This run uses the ASAP7 PDK with modified .lib files. The gates' delay, capacitance and power values were changed, so the results differ from those of the original ASAP7. The other PDK files (.lef, .gds, wire RC) are unchanged.

==> config.mk <==
export PLATFORM = asap7
export DESIGN_NAME = noc_input_port
export DESIGN_NICKNAME = d
export VERILOG_FILES = /design/src/rtl/noc_input_port.sv
export SDC_FILE = /design/constraint.sdc
export NUM_CORES = 1
export LEC_CHECK = 0
export ABC_CLOCK_PERIOD_IN_PS = 530
export BUFFER_PORTS_ARGS = -buffer_cell BUFx4_ASAP7_75t_R
export CAP_MARGIN = 15
export CORE_UTILIZATION = 59
export CORNER = TC
export CTS_CLUSTER_DIAMETER = 50
export DETAILED_ROUTE_END_ITERATION = 12
export GPL_ROUTABILITY_DRIVEN = 1
export PLACE_DENSITY_LB_ADDON = 0.3
export REMOVE_ABC_BUFFERS = 1
export SLEW_MARGIN = 20
export SYNTH_ARGS = -nofsm -noshare
export SYNTH_HDL_FRONTEND = slang
export SYNTH_SLANG_ARGS = --single-unit
export TC_NLDM_LIB_FILES = /design/modified/asap7sc7p5t_AO_RVT_TT_nldm_211120.lib /design/modified/asap7sc7p5t_INVBUF_RVT_TT_nldm_220122.lib /design/modified/asap7sc7p5t_OA_RVT_TT_nldm_211120.lib /design/modified/asap7sc7p5t_SIMPLE_RVT_TT_nldm_211120.lib /design/modified/asap7sc7p5t_SEQ_RVT_TT_nldm_220123.lib
==> constraint.sdc <==
# times in ps, capacitances in fF
create_clock -name clk -period 530 [get_ports clk]
set_input_delay 79.5 -clock clk [delete_from_list [all_inputs] [get_ports clk]]
set_output_delay 79.5 -clock clk [all_outputs]
set_load 2 [all_outputs]
==> src/rtl/noc_input_port.sv <==
// rtl/noc_input_port.sv - NoC router input port: credit FIFO, XY route lock, controller handshake (optional NOC_IN_STATS_EN adds pkt_count)
module noc_input_port #(
  parameter int FLIT_W  = 32,
  parameter int DEPTH   = 4,
  parameter int COORD_W = 2,
  parameter int LOCAL_X = 0,
  parameter int LOCAL_Y = 0
) (
  input  logic              clk,
  input  logic              reset,
  input  logic              link_valid,
  input  logic [FLIT_W-1:0] link_flit,
  output logic              link_credit,
  output logic              out_valid,
  input  logic              out_ready,
  output logic [FLIT_W-1:0] out_flit,
  output logic              out_head,
  output logic              out_tail,
  output logic [2:0]        dest_port,
  output logic              buffer_full,
  output logic              err_overflow,
  output logic              err_proto
`ifdef NOC_IN_STATS_EN
  ,
  output logic [15:0]       pkt_count
`endif
);

  localparam int PTR_W = (DEPTH > 1) ? $clog2(DEPTH) : 1;
  localparam int CNT_W = PTR_W + 1;
  localparam logic [CNT_W-1:0]   FULL_CNT = CNT_W'(DEPTH);
  localparam logic [COORD_W-1:0] LX = COORD_W'(LOCAL_X);
  localparam logic [COORD_W-1:0] LY = COORD_W'(LOCAL_Y);

  localparam logic [2:0] PORT_LOCAL = 3'd0;
  localparam logic [2:0] PORT_EAST  = 3'd1;
  localparam logic [2:0] PORT_WEST  = 3'd2;
  localparam logic [2:0] PORT_NORTH = 3'd3;
  localparam logic [2:0] PORT_SOUTH = 3'd4;

  typedef enum logic {S_IDLE = 1'b0, S_LOCKED = 1'b1} state_t;

  state_t            state_q, state_d;
  logic [FLIT_W-1:0] mem_q [DEPTH];
  logic [PTR_W-1:0]  wr_ptr_q, wr_ptr_d, rd_ptr_q, rd_ptr_d;
  logic [CNT_W-1:0]  count_q, count_d;
  logic [2:0]        route_q;
  logic              credit_q, err_overflow_q, err_proto_q;

  logic [FLIT_W-1:0]  head_flit;
  logic               nonempty, hd_is_head, hd_is_tail;
  logic [COORD_W-1:0] dest_x, dest_y;
  logic [2:0]         route_c;
  logic               discard, handshake, pop_en, push_en;

  // Type bit 0 marks a packet start (head / head-tail), bit 1 marks a packet end (tail / head-tail)
  assign head_flit  = mem_q[rd_ptr_q];
  assign nonempty   = (count_q != '0);
  assign hd_is_head = head_flit[FLIT_W-2];
  assign hd_is_tail = head_flit[FLIT_W-1];
  assign dest_x     = head_flit[2*COORD_W-1:COORD_W];
  assign dest_y     = head_flit[COORD_W-1:0];

  // Dimension-ordered XY route of the flit currently at the FIFO head
  always_comb begin
    route_c = PORT_LOCAL;
    if (dest_x > LX)      route_c = PORT_EAST;
    else if (dest_x < LX) route_c = PORT_WEST;
    else if (dest_y > LY) route_c = PORT_NORTH;
    else if (dest_y < LY) route_c = PORT_SOUTH;
  end

  // Route FSM outputs: present legal flits, discard illegal ones, drive the route
  always_comb begin
    out_valid = 1'b0;
    discard   = 1'b0;
    dest_port = route_q;
    out_flit  = '0;
    out_head  = 1'b0;
    out_tail  = 1'b0;
    case (state_q)
      S_IDLE: begin
        out_valid = nonempty && hd_is_head;
        discard   = nonempty && !hd_is_head;
        if (out_valid) dest_port = route_c;
      end
      S_LOCKED: begin
        out_valid = nonempty && !hd_is_head;
        discard   = nonempty && hd_is_head;
      end
      default: begin
        out_valid = 1'b0;
      end
    endcase
    if (out_valid) begin
      out_flit = head_flit;
      out_head = hd_is_head;
      out_tail = hd_is_tail;
    end
  end

  assign handshake = out_valid && out_ready;
  assign pop_en    = handshake || discard;
  // A full FIFO still takes a flit when a slot frees up in the same cycle
  assign push_en   = link_valid && ((count_q != FULL_CNT) || pop_en);

  // Route FSM next state: a head opens a packet, a tail closes it
  always_comb begin
    state_d = state_q;
    case (state_q)
      S_IDLE:   if (handshake && hd_is_head && !hd_is_tail) state_d = S_LOCKED;
      S_LOCKED: if (handshake && hd_is_tail) state_d = S_IDLE;
      default:  state_d = S_IDLE;
    endcase
  end

  // Route FSM state register
  always_ff @(posedge clk) begin
    if (reset) state_q <= S_IDLE;
    else       state_q <= state_d;
  end

  // FIFO pointer and occupancy next state; pointers wrap naturally at DEPTH
  always_comb begin
    wr_ptr_d = push_en ? wr_ptr_q + PTR_W'(1) : wr_ptr_q;
    rd_ptr_d = pop_en  ? rd_ptr_q + PTR_W'(1) : rd_ptr_q;
    count_d  = count_q;
    if (push_en && !pop_en)      count_d = count_q + CNT_W'(1);
    else if (!push_en && pop_en) count_d = count_q - CNT_W'(1);
  end

  // FIFO storage, no reset needed: contents are only read when counted valid
  always_ff @(posedge clk) begin
    if (push_en) mem_q[wr_ptr_q] <= link_flit;
  end

  // FIFO control, latched route, credit return and sticky error flags
  always_ff @(posedge clk) begin
    if (reset) begin
      wr_ptr_q       <= '0;
      rd_ptr_q       <= '0;
      count_q        <= '0;
      route_q        <= PORT_LOCAL;
      credit_q       <= 1'b0;
      err_overflow_q <= 1'b0;
      err_proto_q    <= 1'b0;
    end else begin
      wr_ptr_q <= wr_ptr_d;
      rd_ptr_q <= rd_ptr_d;
      count_q  <= count_d;
      credit_q <= pop_en;
      if (state_q == S_IDLE && handshake) route_q <= route_c;
      if (link_valid && !push_en) err_overflow_q <= 1'b1;
      if (discard) err_proto_q <= 1'b1;
    end
  end

  assign link_credit  = credit_q;
  assign buffer_full  = (count_q == FULL_CNT);
  assign err_overflow = err_overflow_q;
  assign err_proto    = err_proto_q;

`ifdef NOC_IN_STATS_EN
  logic [15:0] pkt_count_q;

  // Delivered packet counter, wraps at 16 bits
  always_ff @(posedge clk) begin
    if (reset)                        pkt_count_q <= '0;
    else if (handshake && hd_is_tail) pkt_count_q <= pkt_count_q + 16'd1;
  end

  assign pkt_count = pkt_count_q;
`endif

endmodule

==> asap7_excerpts/config.mk <==
# Some lines of asap7/config.mk
# The design's config.mk overrides what is set with ?=.
export DONT_USE_CELLS          = *x1p*_ASAP7* *xp*_ASAP7*
export DONT_USE_CELLS          += SDF* ICG*
export MIN_ROUTING_LAYER       ?= M2
export MIN_CLK_ROUTING_LAYER   ?= M4
export MAX_ROUTING_LAYER       ?= M7
==> asap7_excerpts/tech.lef <==
# Some lines of asap7/lef/asap7_tech_1x_201209.lef
LAYER M2
  TYPE ROUTING ;
  DIRECTION HORIZONTAL ;
  WIDTH 0.018 ;
  PITCH 0.045 0.036 ;
END M2
LAYER M3
  TYPE ROUTING ;
  DIRECTION VERTICAL ;
  PITCH 0.036 ;
  WIDTH 0.018 ;
END M3
LAYER M4
  TYPE ROUTING ;
  DIRECTION HORIZONTAL ;
  PITCH 0.048 ;
  WIDTH 0.024 ;
END M4
LAYER M5
  TYPE ROUTING ;
  DIRECTION VERTICAL ;
  PITCH 0.048 ;
  WIDTH 0.024 ;
END M5
LAYER M6
  TYPE ROUTING ;
  DIRECTION HORIZONTAL ;
  PITCH 0.064 ;
  WIDTH 0.032 ;
END M6
LAYER M7
  TYPE ROUTING ;
  DIRECTION VERTICAL ;
  PITCH 0.064 ;
  WIDTH 0.032 ;
  TYPE ROUTING ;
  DIRECTION VERTICAL ;
END M7
# Some lines of asap7/lef/asap7sc7p5t_28_R_1x_220121a.lef
SITE asap7sc7p5t
  CLASS CORE ;
  SIZE 0.054 BY 0.270 ;
END asap7sc7p5t
==> asap7_excerpts/setRC.tcl <==
# Some lines of asap7/setRC.tcl
# Resistance in kohm and capacitance in fF, per um of wire. Final timing uses extracted values instead.
set_layer_rc -layer M2 -resistance 4.62311E-02 -capacitance 1.84542E-01
set_layer_rc -layer M3 -resistance 3.63251E-02 -capacitance 1.53955E-01
set_layer_rc -layer M4 -resistance 2.03083E-02 -capacitance 1.89434E-01
set_layer_rc -layer M5 -resistance 1.93005E-02 -capacitance 1.71593E-01
set_layer_rc -layer M6 -resistance 1.18619E-02 -capacitance 1.76146E-01
set_layer_rc -layer M7 -resistance 1.25311E-02 -capacitance 1.47030E-01
set_wire_rc -signal -resistance 3.23151E-02 -capacitance 1.73323E-01
set_wire_rc -clock -resistance 5.13971E-02 -capacitance 1.44549E-01
==> asap7_excerpts/modified/cells.lib <==
/* modified .lib (not the original values) */
/* Excerpt of the modified library that the flow read. It holds, for a selection of cell families,
   the type with the most total area after synthesis of the first run. It also covers part of the
   worst setup path after synthesis of the first run. Some of that path's arcs have their delay
   table, with only the index points near the path's slews and loads. Where several tables fit an
   arc's edges, the slowest sets its delay; tables that set no delay on this path are left out.
   Further tables are examples, with their first few index points only. Units and nominal
   conditions, the same in each file, are given once. Everything else is left out. */
/* /design/modified/asap7sc7p5t_AO_RVT_TT_nldm_211120.lib (modified) */
library (asap7sc7p5t_AO_RVT_TT_nldm_211120) {
  delay_model : table_lookup;
  capacitive_load_unit (1,ff);
  leakage_power_unit : "1pW";
  time_unit : "1ps";
  voltage_unit : "1V";
  input_threshold_pct_fall : 50;
  input_threshold_pct_rise : 50;
  nom_voltage : 0.7;
  output_threshold_pct_fall : 50;
  output_threshold_pct_rise : 50;
  slew_lower_threshold_pct_fall : 10;
  slew_lower_threshold_pct_rise : 10;
  slew_upper_threshold_pct_fall : 90;
  slew_upper_threshold_pct_rise : 90;
  lu_table_template (delay_template_7x7_x1) {
    variable_1 : input_net_transition;
    variable_2 : total_output_net_capacitance;
  }
  power_lut_template (power_template_7x7_x1) {
    variable_1 : input_transition_time;
    variable_2 : total_output_net_capacitance;
  }
  cell (AO21x2_ASAP7_75t_R) {
    area : 0.10206;
    leakage_power () {
      value : 183.416;
    }
    pin (Y) {
      direction : output;
      function : "(A1 * A2) + (B)";
      max_capacitance : 92.16;
      timing () {
        related_pin : "B";
        timing_sense : positive_unate;
        timing_type : combinational;
        when : "(!A1 * A2)";
        cell_fall (delay_template_7x7_x1) {
          index_1 ("20, 40, 80");
          index_2 ("1.44, 2.88, 5.76");
          values ( \
            "38.53, 43.1591, 50.7556", \
            "45.0416, 49.614, 57.1559", \
            "54.5833, 59.4201, 67.2867" \
          );
        }
      }
      internal_power () {
        related_pin : "B";
        when : "(!A1 * !A2)";
        rise_power (power_template_7x7_x1) {
          index_1 ("5, 10, 20");
          index_2 ("1.44, 2.88");
          values ( \
            "0.221386, 0.232407", \
            "0.216665, 0.22717", \
            "0.208853, 0.215974" \
          );
        }
      }
    }
    pin (A1) {
      direction : input;
      capacitance : 0.65648;
    }
    pin (A2) {
      direction : input;
      capacitance : 0.674724;
    }
    pin (B) {
      direction : input;
      capacitance : 0.675486;
    }
  }
}
/* /design/modified/asap7sc7p5t_INVBUF_RVT_TT_nldm_220122.lib (modified) */
library (asap7sc7p5t_INVBUF_RVT_TT_nldm_211120) {
  lu_table_template (delay_template_7x7_x1) {
    variable_1 : input_net_transition;
    variable_2 : total_output_net_capacitance;
  }
  cell (BUFx2_ASAP7_75t_R) {
    area : 0.0729;
    leakage_power () {
      value : 151.433;
    }
    pin (Y) {
      direction : output;
      function : "A";
      max_capacitance : 92.16;
    }
    pin (A) {
      direction : input;
      capacitance : 0.614421;
    }
  }
  cell (BUFx4f_ASAP7_75t_R) {
    area : 0.11664;
    pin (Y) {
      direction : output;
      function : "A";
      max_capacitance : 184.32;
      timing () {
        related_pin : "A";
        timing_sense : positive_unate;
        timing_type : combinational;
        cell_fall (delay_template_7x7_x1) {
          index_1 ("5, 10, 20");
          index_2 ("5.76, 11.52");
          values ( \
            "20.3816, 25.5281", \
            "22.0761, 27.2445", \
            "25.6814, 30.837" \
          );
        }
      }
    }
    pin (A) {
      direction : input;
      capacitance : 1.15482;
    }
  }
  cell (INVx1_ASAP7_75t_R) {
    area : 0.04374;
    leakage_power () {
      value : 57.8094;
    }
    pin (Y) {
      direction : output;
      function : "!A";
      max_capacitance : 46.08;
    }
    pin (A) {
      direction : input;
      capacitance : 0.663323;
    }
  }
  cell (INVx3_ASAP7_75t_R) {
    area : 0.0729;
    pin (Y) {
      direction : output;
      function : "!A";
      max_capacitance : 92.16;
      timing () {
        related_pin : "A";
        timing_sense : negative_unate;
        timing_type : combinational;
        cell_rise (delay_template_7x7_x1) {
          index_1 ("5, 10, 20");
          index_2 ("2.88, 5.76, 11.52");
          values ( \
            "9.05494, 13.5553, 22.593", \
            "11.2015, 15.7286, 24.7402", \
            "14.8836, 20.1673, 29.1285" \
          );
        }
      }
    }
    pin (A) {
      direction : input;
      capacitance : 1.89054;
    }
  }
}
/* /design/modified/asap7sc7p5t_OA_RVT_TT_nldm_211120.lib (modified) */
library (asap7sc7p5t_OA_RVT_TT_nldm_211120) {
  lu_table_template (delay_template_7x7_x1) {
    variable_1 : input_net_transition;
    variable_2 : total_output_net_capacitance;
  }
  cell (OA211x2_ASAP7_75t_R) {
    area : 0.11664;
    leakage_power () {
      value : 139.432;
    }
    pin (Y) {
      direction : output;
      function : "(A1 * B * C) + (A2 * B * C)";
      max_capacitance : 92.16;
      timing () {
        related_pin : "C";
        timing_sense : positive_unate;
        timing_type : combinational;
        when : "(A1 * A2 * B)";
        cell_fall (delay_template_7x7_x1) {
          index_1 ("20, 40, 80");
          index_2 ("1.44, 2.88");
          values ( \
            "61.4718, 67.42", \
            "72.67, 78.6095", \
            "93.5733, 99.6094" \
          );
        }
      }
    }
    pin (A1) {
      direction : input;
      capacitance : 0.458806;
    }
    pin (A2) {
      direction : input;
      capacitance : 0.485894;
    }
    pin (B) {
      direction : input;
      capacitance : 0.370183;
    }
    pin (C) {
      direction : input;
      capacitance : 0.380187;
    }
  }
}
/* /design/modified/asap7sc7p5t_SIMPLE_RVT_TT_nldm_211120.lib (modified) */
library (asap7sc7p5t_SIMPLE_RVT_TT_nldm_211120) {
  lu_table_template (delay_template_7x7_x1) {
    variable_1 : input_net_transition;
    variable_2 : total_output_net_capacitance;
  }
  power_lut_template (power_template_7x7_x1) {
    variable_1 : input_transition_time;
    variable_2 : total_output_net_capacitance;
  }
  cell (AND2x2_ASAP7_75t_R) {
    area : 0.08748;
    leakage_power () {
      value : 172.254;
    }
    pin (Y) {
      direction : output;
      function : "(A * B)";
      max_capacitance : 92.16;
      timing () {
        related_pin : "A";
        timing_sense : positive_unate;
        timing_type : combinational;
        cell_rise (delay_template_7x7_x1) {
          index_1 ("5, 10");
          index_2 ("1.44, 2.88, 5.76");
          values ( \
            "35.1227, 41.5992, 52.8517", \
            "37.312, 43.7691, 55.0649" \
          );
        }
      }
    }
    pin (A) {
      direction : input;
      capacitance : 0.468826;
    }
    pin (B) {
      direction : input;
      capacitance : 0.510532;
    }
  }
  cell (NAND2x1_ASAP7_75t_R) {
    area : 0.08748;
    leakage_power () {
      value : 62.0401;
    }
    pin (Y) {
      direction : output;
      function : "(!A) + (!B)";
      max_capacitance : 46.08;
      timing () {
        related_pin : "A";
        timing_sense : negative_unate;
        timing_type : combinational;
        cell_rise (delay_template_7x7_x1) {
          index_1 ("5, 10");
          index_2 ("0.72, 1.44, 2.88");
          values ( \
            "11.7261, 15.0757, 21.6088", \
            "13.6645, 17.124, 23.6353" \
          );
        }
      }
    }
    pin (A) {
      direction : input;
      capacitance : 1.0793;
    }
    pin (B) {
      direction : input;
      capacitance : 1.07946;
    }
  }
  cell (NOR2x1_ASAP7_75t_R) {
    area : 0.08748;
    leakage_power () {
      value : 52.5202;
    }
    pin (Y) {
      direction : output;
      function : "(!A * !B)";
      max_capacitance : 46.08;
      timing () {
        related_pin : "A";
        timing_sense : negative_unate;
        timing_type : combinational;
        cell_rise (delay_template_7x7_x1) {
          index_1 ("5, 10, 20");
          index_2 ("0.72, 1.44, 2.88");
          values ( \
            "15.3836, 20.0341, 29.1955", \
            "17.8759, 22.563, 31.7721", \
            "21.8329, 27.0485, 36.307" \
          );
        }
      }
      internal_power () {
        related_pin : "B";
        rise_power (power_template_7x7_x1) {
          index_1 ("5, 10");
          index_2 ("0.72, 1.44");
          values ( \
            "0.275978, 0.281387", \
            "0.267228, 0.275551" \
          );
        }
      }
    }
    pin (A) {
      direction : input;
      capacitance : 1.04141;
    }
    pin (B) {
      direction : input;
      capacitance : 1.05787;
    }
  }
  cell (OR2x2_ASAP7_75t_R) {
    area : 0.08748;
    leakage_power () {
      value : 85.606;
    }
    pin (Y) {
      direction : output;
      function : "(A) + (B)";
      max_capacitance : 92.16;
      timing () {
        related_pin : "B";
        timing_sense : positive_unate;
        timing_type : combinational;
        cell_fall (delay_template_7x7_x1) {
          index_1 ("20, 40, 80");
          index_2 ("1.44, 2.88");
          values ( \
            "28.961, 32.5909", \
            "35.2621, 38.9464", \
            "44.1543, 48.0032" \
          );
        }
      }
    }
    pin (A) {
      direction : input;
      capacitance : 0.542187;
    }
    pin (B) {
      direction : input;
      capacitance : 0.557217;
    }
  }
  cell (TIELOx1_ASAP7_75t_R) {
    area : 0.04374;
    leakage_power () {
      value : 1.8377;
    }
    pin (L) {
      direction : output;
      function : "0";
    }
  }
  cell (XNOR2x1_ASAP7_75t_R) {
    area : 0.17496;
    leakage_power () {
      value : 220.731;
    }
    pin (Y) {
      direction : output;
      function : "(A * B) + (!A * !B)";
      max_capacitance : 46.08;
      timing () {
        related_pin : "B";
        timing_sense : positive_unate;
        timing_type : combinational;
        when : "A";
        cell_fall (delay_template_7x7_x1) {
          index_1 ("20, 40");
          index_2 ("0.72, 1.44, 2.88");
          values ( \
            "28.8239, 31.9032, 37.5506", \
            "36.1897, 39.3257, 45.0891" \
          );
        }
      }
    }
    pin (A) {
      direction : input;
      capacitance : 1.89945;
    }
    pin (B) {
      direction : input;
      capacitance : 1.89544;
    }
  }
}
/* /design/modified/asap7sc7p5t_SEQ_RVT_TT_nldm_220123.lib (modified) */
library (asap7sc7p5t_SEQ_RVT_TT_nldm_220123) {
  lu_table_template (delay_template_7x7) {
    variable_1 : input_net_transition;
    variable_2 : total_output_net_capacitance;
  }
  power_lut_template (passive_power_template_7x1) {
    variable_1 : input_transition_time;
  }
  cell (DFFHQNx1_ASAP7_75t_R) {
    area : 0.2916;
    leakage_power () {
      value : 149.329;
    }
    pin (QN) {
      direction : output;
      function : "IQN";
      max_capacitance : 46.08;
      timing () {
        related_pin : "CLK";
        timing_sense : non_unate;
        timing_type : rising_edge;
        cell_fall (delay_template_7x7) {
          index_1 ("5, 10, 20");
          index_2 ("2.88, 5.76, 11.52");
          values ( \
            "97.8485, 118.476, 152.725", \
            "100.734, 121.362, 155.602", \
            "106.164, 126.798, 161.05" \
          );
        }
      }
    }
    pin (CLK) {
      direction : input;
      capacitance : 0.621904;
      internal_power () {
        when : "(!D * !QN)";
        fall_power (passive_power_template_7x1) {
          index_1 ("5, 10");
          values ( \
            "0.510715, 0.50766" \
          );
        }
      }
    }
    pin (D) {
      direction : input;
      capacitance : 0.732057;
    }
    ff (IQN,IQNN) {
      clocked_on : "CLK";
      next_state : "!D";
    }
  }
}
(results with the modified .lib)
# [Yosys cells after proc, flatten, opt, wreduce, memory -nomap -nowiden]
# Memory sizes are Yosys's and may differ from the RTL's. A register that Yosys moved wholly into a read port is not among the register bits.
# Index checks and enable logic that the tools add are counted.
[op_classes] add_sub_neg=4 magnitude_cmp=2 n_eq_ne=2 n_mux=18 bitwise=1 reduce_logical=19
[ops] cell="two-way mux 32 bit" n=1
[ops] cell="two-way mux 3 bit" n=4
[ops] cell="logical AND 1 bit" n=11
[ops] cell="two-way mux 2 bit" n=4
[ops] cell="two-way mux 1 bit" n=6
[ops] cell="case mux 1 bit (2 select lines)" n=3
[ops] cell="adder 2 x 1 -> 2 bit, second input constant" n=2
[ops] cell="greater-than comparator 2 x 1 -> 1 bit, second input constant" n=2
[ops] cell="zero test 1 bit" n=4
[ops] cell="adder 3 x 1 -> 3 bit, second input constant" n=1
[ops] cell="equality test 3 bit, second input constant" n=1
[ops] cell="inequality test 3 bit, second input constant" n=1
[ops] cell="nonzero test 3 bit" n=1
[ops] cell="subtractor 3 x 1 -> 3 bit, second input constant" n=1
[ops] cell="logical OR 1 bit" n=2
[ops] cell="nonzero test 2 bit" n=1
[ops] cell="inverter 1 bit" n=1
[word_totals] ff_bits=14 ram_bits=128 input_bits=36 out_inout_bits=42 mem_count=1
[memory_table] name="mem_q" words=4 word_bits=32 read_ports=1 rd_ports_with_merged_regs=1 wr=1 line_no="44" rtl="logic [FLIT_W-1:0] mem_q [DEPTH];"

# [Depth between registers and ports, before layout]
# Gate-level depths: netlist of the first run.
[logic_depth] word_depth=11 mapped_depth=10 ltp_nobuf=7

# [Least setup slack after synthesis of the first run]
# Ideal clock, no wire load.
[synth_path] path_type="reg-to-output" startpoint="reg with a tool-made name" endpoint="out out_flit[11]" t_arrival_ps=415.6 t_required_ps=450.5 slack_ps=34.8 stages_incl_launch_ff=9 path_buffers=2 cell_sequence="DFFHQNx1 OA211x2 AO21x2 XNOR2x1 OR2x2 BUFx4f INVx3 BUFx3 OA21x2"
[synth_lines] item="to (decl)" line_no="16" rtl="output logic [FLIT_W-1:0] out_flit,"

# [Cells and area after synthesis of the first run, for the excerpt's cell types]
[synth_cell_usage] cell_type="DFFHQNx1" n=143 area_um2=41.699
[synth_cell_usage] cell_type="NOR2x1" n=142 area_um2=12.422
[synth_cell_usage] cell_type="AO21x2" n=106 area_um2=10.818
[synth_cell_usage] cell_type="OA211x2" n=60 area_um2=6.998
[synth_cell_usage] cell_type="NAND2x1" n=58 area_um2=5.074
[synth_cell_usage] cell_type="INVx1" n=68 area_um2=2.974
[synth_cell_usage] cell_type="BUFx2" n=34 area_um2=2.479
[synth_cell_usage] cell_type="AND2x2" n=18 area_um2=1.575
[synth_cell_usage] cell_type="OR2x2" n=8 area_um2=0.700
[synth_cell_usage] cell_type="XNOR2x1" n=3 area_um2=0.525
[synth_cell_usage] cell_type="BUFx4f" n=2 area_um2=0.233
[synth_cell_usage] cell_type="INVx3" n=1 area_um2=0.073
[synth_cell_usage] cell_type="TIELOx1" n=1 area_um2=0.044
[synth_cell_usage] cell_type="types not in the excerpt (18)" n=129 area_um2=13.166
[synth_cell_usage] cell_type="total" n=773 area_um2=98.780

# [Slew, load and delay along the worst setup path after synthesis of the first run]
# Ideal clock, no wire load.
[synth_path_start] path_type="reg-to-output" launch_clk_at_ps=0.0
[synth_path_arcs] cell_type="DFFHQNx1" arc="CLK->QN" edge_in_out="rise->fall" input_slew_ps=0.0 fanout=8 load_cap_fF=4.77 cell_delay_ps=108.5
[synth_path_arcs] cell_type="OA211x2" arc="C->Y" edge_in_out="fall->fall" input_slew_ps=77.9 fanout=1 load_cap_fF=0.68 cell_delay_ps=89.3
[synth_path_arcs] cell_type="AO21x2" arc="B->Y" edge_in_out="fall->fall" input_slew_ps=20.8 fanout=5 load_cap_fF=4.07 cell_delay_ps=46.6
[synth_path_arcs] cell_type="XNOR2x1" arc="B->Y" edge_in_out="fall->fall" input_slew_ps=27.1 fanout=2 load_cap_fF=1.23 cell_delay_ps=33.6
[synth_path_arcs] cell_type="OR2x2" arc="B->Y" edge_in_out="fall->fall" input_slew_ps=24.0 fanout=1 load_cap_fF=1.15 cell_delay_ps=29.5
[synth_path_arcs] cell_type="BUFx4f" arc="A->Y" edge_in_out="fall->fall" input_slew_ps=11.1 fanout=6 load_cap_fF=7.15 cell_delay_ps=23.7
[synth_path_arcs] cell_type="INVx3" arc="A->Y" edge_in_out="fall->rise" input_slew_ps=16.4 fanout=9 load_cap_fF=5.65 cell_delay_ps=18.4
[synth_path_arcs] cell_type="BUFx3" arc="A->Y" edge_in_out="rise->rise" input_slew_ps=23.8 fanout=10 load_cap_fF=5.38 cell_delay_ps=27.2
[synth_path_arcs] cell_type="OA21x2" arc="B->Y" edge_in_out="rise->rise" input_slew_ps=19.9 fanout=1 load_cap_fF=2.00 cell_delay_ps=38.9
[synth_path_end] t_arrival_ps=415.7 t_required_ps=450.5 slack_ps=34.8

(results with the modified .lib)
==> results of run 1 <==
[routing by layer]
| layer | part of all wire [%] | vias up | routed length, microns |
|---|---|---|---|
| M5 | 2.6 | 0 | 46 |
| M1 | - | 2648 | - |
| M7 | 0 | - | 0 |
| M4 | 9.0 | 58 | 159 |
| M2 | 38 | 3459 | 670 |
| M3 | 50 | 329 | 884 |
| M6 | 0 | 0 | 0 |
[final timing paths]
kind / cells past startpoint / slack, ps / from / end
max: 9 / -62 / register / out_flit[28]
min: 2 / 21 / link_flit[10] / mem_q[1][10]$_DFFE_PP_
max reg2reg: 9 / -7 / register / mem_q[2][1]$_DFFE_PP_
min reg2reg: 2 / 112 / err_overflow$_SDFFE_PP0P_ / err_overflow$_SDFFE_PP0P_
[area by class of cell]
cell class | instances | area, sq um | area share [%]
Inverter | 70 | 3.178 | 2.796
Tie cell | 1 | 0.04374 | 0.03848
Clock buffer | 20 | 3.674 | 3.232
Sequential cell | 143 | 41.74 | 36.72
Tap cell | 94 | 2.741 | 2.411
Multi-Input combinational cell | 499 | 49.57 | 43.61
Timing Repair Buffer | 99 | 11.56 | 10.17
Timing Repair inverter | 1 | 0.1458 | 0.1283
Clock inverter | 12 | 1.021 | 0.8978
[logic make-up after synthesis]
| family | share of synthesized area [%] |
|---|---|
| flip-flops | 42.21 |
| AO/OA/AOI/OAI | 26.04 |
| other | 0.04428 |
| AND/OR/NAND/NOR | 22.13 |
| XOR/XNOR | 0.8561 |
| buffers and inverters | 8.723 |
[placed cells by master (no fill, tap or decap), drive strengths merged]
| cell | n |
|---|---|
| AND3 | 8 |
| AND4 | 4 |
| BUF | 119 |
| AOI211 | 1 |
| NAND2 | 58 |
| XOR2 | 1 |
| AOI22 | 1 |
| AOI21 | 3 |
| NOR2 | 142 |
| INV | 83 |
| OA21 | 38 |
| OAI21 | 1 |
| OR2 | 8 |
| AND5 | 1 |
| NOR3 | 1 |
| XNOR2 | 4 |
| TIELO | 1 |
| OA211 | 60 |
| AO21 | 143 |
| OR3 | 4 |
| AND2 | 19 |
| DFFHQN | 143 |
| OR4 | 2 |
[worst register-to-register path, delay by kind of cell (launching register included)]
kind	cells	stage delay (ps)
AOI/OAI and AO/OA	4	157
xor gates and xnor gates	1	29
buffers and inverters	2	62
DFF	1	129
and+or+nand+nor	2	138
[sequential cells by signal (all words and copies together), names as in the netlist, named ones only]
signal,count
err_overflow,1
count_q,3
wr_ptr_q,2
mem_q,128
err_proto,1
route_q,2
link_credit,1
rd_ptr_q,2
state_q,1
[power by group]
part	total (mW)	leakage [nW]	internal (mW)	switching (mW)
clock network	0.302	7.31	0.149	0.153
logic	0.688	64.3	0.427	0.261
registers	0.548	21.4	0.455	0.0939
total	1.54	92.9	1.03	0.508
[metrics by stage]
| stage | hold slack (ps) | setup WS, ps | cell area [sq um] | utilization [%] |
|---|---|---|---|---|
| floorplan | 89.52 | -879.0 | 93.27 | - |
| finish | 21.07 | -61.86 | 113.7 | 69.41 |
| global placement | 110.5 | 3.889 | 105.8 | 64.61 |
| global route | 15.25 | -77.54 | 113.7 | 69.41 |
| detailed placement | 112.0 | -3.427 | 105.8 | 64.61 |
| CTS | 19.79 | -61.79 | 112.1 | 68.44 |
[repair_timing]
action | 4_1_cts | 5_1_grt
pin swaps | 6 | 5
gates resized for setup | 51 | 40
hold buffers | 0 | 0
gates cloned | 1 | 0
setup buffers | 3 | 1
setup endpoints to repair | 37 | 81
==> impl_metrics.csv, run 1 <==
group,metric,value,unit
grt,grt_pass1_wl,2852,microns
yosys,yosysSeqAreaShare,42.21,%
floorplan,core_area,163.8,sq um
clock_tree,cts.sinks,143,
grt,grtUsagem4,3.106,%
grt,globalRouteOverflowTotal,0,
floorplan,fp.dieH,14.94,microns
setup_path,start_kind,"register",
yosys,synth_area,98.78,sq um
placement,dp.cells,902,
status,violations,"setup timing",
layout,fin_nets,868,
clock_tree,cts.htree.levels,4,
layout,fillers,799,
setup_path,path_max_fanout,14,
timing,fin_crit,591.9,ps
yosys,yosysWarnings,1,
min_path,hp-class,"input port to register",
timing,fin_setup_tns,-1961,ps
setup_path,critical_path.top_delay_family,"compound AO/OA/AOI/OAI gates",
clock_tree,root_buffer,"BUFx4",
detailed_routing,drc,0,
grt,grt_max_degree,81,
timing,max_freq,1690,MHz
setup_path,worstPathArrival,512,ps
yosys,synth_async_sr_flop_share,0,%
pwr,vdd_ir_drop_max,3502,uV
grt,grt_use_m3,19.59,%
clock_tree,cts_tree,"built",
layout,area_growth,15.09,%
yosys,ys.flop_type,"DFFHQNx1",
clock_tree,clock_latency,88,ps
placement,dp_hpwl,1134,microns
detailed_routing,first_iter_violations,140,
detailed_routing,vias_per_cell,6.916,
yosys,yosys.area.top_type,"DFFHQNx1",
pwr,power,1.539,mW
grt,busiest_layer,"M2",
floorplan,io_pins,78,
flow_run,drv_cap,0,
layout,drive_gt1_share,45.68,%
yosys,yosys.cell_count.top_type,"DFFHQNx1",
timing,rsz0062_at_grt,"true",
pwr,p_leak,92.95,nW
yosys,synth_cells,773,
floorplan,die_width,14.94,microns
grt,grt_use_m2,21.67,%
timing,fin_ws,-61.86,ps
setup_path,critPathMaxStageDelay,119,ps
clock_tree,clk_pin_slew_worst_paths,17,ps
floorplan,die_area,223.2,sq um
clock_tree,numCtsBuffers,17,
layout,diodes,0,
detailed_routing,vias,6494,
yosys,synth_common_cells,"DFFHQNx1, NOR2x1, AO21x2, INVx1, OA211x2",
timing,slew_headroom,36.25,%
floorplan,num_rows,47,
yosys,avgSynthCellArea,0.1278,sq um
grt,grt_usage,9.729,%
setup_path,critPathBufInv,3,
setup_path,crit_slowest_cell,"DFFHQNx3",
placement,finalWeightedCongestion,0.5492,
pwr,powerDensity,13540,nW/um^2
setup_path,worstSetupEndpointType,"output pin",
timing,finalHoldViolCount,0,
floorplan,initial_core_util,60.31,%
detailed_routing,post_drt_wl_per_cell,1.875,microns
timing,finalSetupViolCount,42,
timing,tightest_slew,204.0,ps
clock_tree,clockBufferDepth,2,
timing,drv_slew,0,
timing,period_share,111.7,%
setup_path,cp_cell_sequence,"BUFx3 -> NAND2x1 -> OA211x2 -> AO21x2 -> XNOR2x1 -> OR2x6 -> INVx8 -> OA21x2 -> BUFx6f",
detailed_routing,first_pass_iters,3,
yosys,synth.distinct_cells,31,
yosys,synth.area.top_cells,"DFFHQNx1, NOR2x1, AO21x2",
detailed_routing,routed_wl,1761,microns
layout,finish.cell_count_without_fillers,939,
setup_path,worstSetupPathType,"register to output pin",
detailed_routing,antenna_left,0,
status,status,"complete, but fails checks",
grt,grt_pass1_vias,6251,
timing,finClkSkew,6.260,ps
setup_path,cp.required,451,ps
yosys,synth_top_area_share,42.21,%
yosys,synth_seq_cells,143,
placement,port_buffers,76,
Note: power is estimated with default switching activity, not from simulation.
==> run 2: changes to the inputs <==
- RECOVER_POWER: not set -> 100
(results with the modified .lib)
==> impl_metrics.csv, run 2 (synthesis results as in run 1) <==
group,metric,value,unit
layout,area_growth,15.07,%
layout,drive_gt1_share,45.68,%
timing,finalSetupViolCount,40,
pwr,vdd_ir_drop_max,3501,uV
min_path,hp-class,"input port to register",
setup_path,path_max_fanout,14,
layout,largest_reg_flops,128,
floorplan,die_area,223.2,sq um
timing,finalHoldViolCount,0,
detailed_routing,vias_per_cell,6.914,
detailed_routing,post_drt_wl_per_cell,1.875,microns
placement,finalWeightedCongestion,0.5492,
timing,max_freq,1690,MHz
detailed_routing,antenna_left,0,
clock_tree,clk_pin_slew_worst_paths,17,ps
clock_tree,holdBufCountCts,0,
floorplan,fp.dieH,14.94,microns
setup_path,worstSetupEndpointType,"output pin",
setup_path,cp.required,451,ps
timing,finClkSkew,6.260,ps
status,violations,"setup timing",
grt,grt_pass1_wl,2852,microns
detailed_routing,first_iter_violations,140,
timing,tightest_slew,204.0,ps
floorplan,core_area,163.8,sq um
floorplan,num_rows,47,
placement,pre_cts_ws,-3.427,ps
layout,fin_nets,868,
setup_path,critPathBufInv,3,
setup_path,start_kind,"register",
grt,grt_usage,9.729,%
grt,grt_pass1_vias,6251,
setup_path,cp.depth,9,
timing,slew_headroom,36.25,%
pwr,p_leak,92.89,nW
layout,diodes,0,
clock_tree,numCtsBuffers,17,
setup_path,reg2reg_depth,9,
setup_path,critical_path.top_delay_family,"compound AO/OA/AOI/OAI gates",
placement,port_buffers,76,
setup_path,cp_cell_sequence,"BUFx3 -> NAND2x1 -> OA211x2 -> AO21x2 -> XNOR2x1 -> OR2x6 -> INVx8 -> OA21x2 -> BUFx6f",
detailed_routing,m4_length,159,microns
status,status,"complete, but fails checks",
pwr,power,1.539,mW
min_path,hp-start,"link_flit[10]",
setup_path,crit_slowest_cell,"DFFHQNx3",
floorplan,io_pins,78,
timing,fin_crit,591.9,ps
min_path,whs_path_depth,2,
floorplan,initial_core_util,60.31,%
layout,final_common_cell,"DFFHQNx1",
setup_path,worstPathArrival,512,ps
grt,globalRouteOverflowTotal,0,
timing,fin_ws,-61.86,ps
placement,dp.cells,902,
setup_path,reg2reg_slack,-6,ps
layout,mostFrequentLayoutCells,"DFFHQNx1, NOR2x1, AO21x2",
timing,drv_slew,0,
detailed_routing,m2Wirelength,670,microns
detailed_routing,vias,6492,
floorplan,die_width,14.94,microns
clock_tree,clock_latency,88,ps
flow_run,drv_cap,0,
layout,finish.cell_count_without_fillers,939,
placement,dp_hpwl,1134,microns
setup_path,worstSetupPathType,"register to output pin",
detailed_routing,drc,0,
clock_tree,root_buffer,"BUFx4",
setup_path,critPathMaxStageDelay,119,ps
clock_tree,cts.sinks,143,
pwr,powerDensity,13540,nW/um^2
detailed_routing,top_layer_used,"M5",
timing,period_share,111.7,%
clock_tree,cts_tree,"built",
layout,biggestRegsByFlops,"mem_q x128, count_q x3",
detailed_routing,first_pass_iters,3,
layout,top_register,"mem_q",
detailed_routing,routed_wl,1761,microns
grt,grt_max_degree,81,
clock_tree,clockBufferDepth,2,
timing,rsz0062_at_grt,"true",
detailed_routing,wl_m3,884,microns
clock_tree,cts.htree.levels,4,
## run 2: metal layers
metal  GRT usage, %  vias up
M1                -     2648
M2            21.67     3457
M3            19.59      329
M4            3.106       58
M5            3.031        0
M6                0        0
M7                0        -
## run 2: layout make-up
class / count / area, sq um
repair inverters: 1 / 0.1458
clock buffers: 20 / 3.674
multi-input cells: 499 / 49.57
flip-flops and latches: 143 / 41.74
inverters: 70 / 3.178
tie cells: 1 / 0.04374
clock inverters: 12 / 1.021
repair buffers: 99 / 11.55
well taps: 94 / 2.741
fillers: 799 / 50.11
## run 2: final timing paths
kind	to
max	out_flit[28]
min	mem_q[1][10]$_DFFE_PP_
max reg2reg	mem_q[2][1]$_DFFE_PP_
min reg2reg	err_overflow$_SDFFE_PP0P_
## run 2: stage by stage
step / cell area [sq um] / TNS [ps] / utilization [%] / hold slack (ps)
global route: 113.7 / -2619 / 69.40 / 15.25
CTS: 112.1 / -2046 / 68.44 / 19.79
detailed placement: 105.8 / -13.97 / 64.61 / 112.0
floorplan: 93.27 / -148836 / - / 89.52
global placement: 105.8 / 0 / 64.61 / 110.5
finish: 113.7 / -1958 / 69.40 / 21.07
## run 2: report_power, final
part           switching (mW)  internal, mW
clock                   0.153         0.149
sequential             0.0939         0.455
combinational           0.261         0.427
total                   0.508          1.03
## run 2: timing repair
item | CTS | global route
gates resized for setup | 51 | 40
endpoints found under the hold margin | 0 | 0
cloned | 1 | 0
pin swaps | 6 | 5
setup buffers | 3 | 1
setup endpoints to repair | 37 | 81
==> run 3: changes to the inputs <==
- BUFFER_PORTS_ARGS: -buffer_cell BUFx4_ASAP7_75t_R -> -buffer_cell BUFx2_ASAP7_75t_R
(results with the modified .lib)
==> impl_metrics.csv, run 3 (synthesis results as in run 1) <==
group,metric,value,unit
status,status,"complete, but fails checks",
layout,area_growth,16.40,%
setup_path,worstPathArrival,514,ps
timing,slew_headroom,34.68,%
grt,grt_max_degree,85,
setup_path,crit_slowest_cell,"DFFHQNx3",
placement,dp_hpwl,1085,microns
layout,diodes,0,
flow_run,drv_cap,0,
detailed_routing,post_drt_wl_per_cell,1.871,microns
setup_path,worstReg2RegEnd,"count_q[1]$_SDFFE_PP0P_",
setup_path,path_max_fanout,7,
clock_tree,cts.htree.levels,4,
setup_path,reg2reg_depth,12,
detailed_routing,vias_per_cell,6.888,
detailed_routing,antenna_left,0,
setup_path,worstSetupEndpointType,"output pin",
layout,mostFrequentLayoutCells,"DFFHQNx1, NOR2x1, AO21x2",
timing,rsz0062_at_grt,"true",
min_path,hp-start,"link_flit[15]",
detailed_routing,routed_wl,1800,microns
setup_path,reg2reg_slack,-3,ps
timing,drv_slew,0,
floorplan,core_area,163.8,sq um
layout,fin_nets,891,
setup_path,worstSetupPathType,"register to output pin",
clock_tree,cts.sinks,143,
floorplan,io_pins,78,
placement,pre_cts_ws,-12.90,ps
layout,top_register,"mem_q",
pwr,power,1.577,mW
pwr,p_leak,94.04,nW
min_path,whs_path_depth,2,
clock_tree,clockBufferDepth,2,
detailed_routing,first_iter_violations,215,
setup_path,start_kind,"register",
clock_tree,numCtsBuffers,17,
layout,final_common_cell,"DFFHQNx1",
timing,tightest_slew,209.0,ps
pwr,vdd_ir_drop_max,4287,uV
min_path,hp-class,"input port to register",
setup_path,cp_cell_sequence,"BUFx3 -> NAND2x1 -> OA211x2 -> AO21x2 -> XNOR2x1 -> OR2x6 -> BUFx12f -> INVx8 -> OA21x2 -> BUFx3",
grt,grt_pass1_wl,2935,microns
detailed_routing,drc,0,
timing,finalHoldViolCount,0,
clock_tree,root_buffer,"BUFx4",
timing,fin_crit,593.8,ps
placement,port_buffers,76,
floorplan,initial_core_util,60.31,%
grt,grt_usage,9.979,%
detailed_routing,vias,6626,
timing,max_freq,1684,MHz
floorplan,die_area,223.2,sq um
grt,globalRouteOverflowTotal,0,
clock_tree,clock_latency,88,ps
clock_tree,clk_pin_slew_worst_paths,19,ps
timing,finClkSkew,5.963,ps
pwr,powerDensity,13710,nW/um^2
setup_path,critPathMaxStageDelay,120,ps
clock_tree,cts_tree,"built",
timing,finalSetupViolCount,38,
layout,biggestRegsByFlops,"mem_q x128, count_q x3",
timing,period_share,112.0,%
grt,grt_pass1_vias,6354,
layout,largest_reg_flops,128,
floorplan,fp.dieH,14.94,microns
layout,drive_gt1_share,47.93,%
placement,finalWeightedCongestion,0.5642,
setup_path,crit_path_frequent_cell,"BUFx3",
status,violations,"setup timing",
detailed_routing,first_pass_iters,4,
floorplan,die_width,14.94,microns
setup_path,cp.required,451,ps
timing,fin_ws,-63.85,ps
floorplan,num_rows,47,
min_path,min_to,"mem_q[1][15]$_DFFE_PP_",
==> run 3: changes by cell type in the layout (fill, tap and decap cells not counted), sizes merged <==
| cell | delta |
|---|---|
| BUF | +20 |
| INV | +3 |
==> run 3: routing by layer <==
metal / global-route usage [%] / routed length, microns / share of wire [%]
M2: 22.97 / 696 / 39
M3: 19.44 / 860 / 48
M4: 3.247 / 189 / 11
M5: 3.068 / 54 / 3.0
M6: 0 / 0 / 0
M7: 0 / 0 / 0
==> run 3: report_power, final <==
part | switching, mW | leakage, nW | total [mW] | internal [mW]
Combinational | 0.275 | 65.1 | 0.720 | 0.445
Clock | 0.163 | 7.57 | 0.310 | 0.147
Sequential | 0.0926 | 21.4 | 0.547 | 0.454
Total | 0.530 | 94.0 | 1.58 | 1.05
==> run 3: worst max-delay path: cells and delay by family, from the launching register on <==
family                 cells  cell delay (ps)
AO/OA/AOI/OAI              3              135
flip-flops                 1              120
buffers and inverters      4               83
AND/OR/NAND/NOR            2               50
XOR/XNOR                   1               34
==> run 3: worst max path at each step <==
stage               startpoint                     to  slack (ps)  cells after the start
CTS                   register           out_flit[25]         -60                     10
finish                register           out_flit[25]         -64                     10
global placement      register           out_flit[19]          -7                      9
global route          register           out_flit[11]         -80                     10
floorplan             register  mem_q[1][0]$_DFFE_PP_        -879                      7
detailed placement    register           out_flit[11]         -13                      9
==> run 3: repair_timing <==
action                                  in CTS  in global routing
resized for setup                           73                 29
hold endpoints to repair                     0                  0
cloned                                       4                  2
setup buffers                               19                  5
endpoints found under the setup margin      37                 90
pin swaps                                   10                 10
hold buffers                                 0                  0
==> run 3: per-stage QoR <==
step	setup TNS (ps)	hold WS [ps]	util [%]	instances	area, sq um
global route	-2849	8.908	70.20	962	115.0
floorplan	-148836	89.52	-	713	93.27
detailed placement	-274.0	111.8	63.22	900	103.5
finish	-2106	13.93	70.20	962	115.0
CTS	-1962	12.28	68.96	955	112.9
global placement	-119.3	110.9	63.22	900	103.5
==> run 3: area by class of cell <==
type                       instances  area (sq um)
clock inverter                    14         1.341
inverter                          70         3.193
timing repair buffer             121         11.90
multi-input combinational        499         50.26
timing repair inverter             2        0.2916
sequential                       143         41.74
clock buffer                      18         3.470
fill                             836         48.80
tie                                1       0.04374
tap                               94         2.741
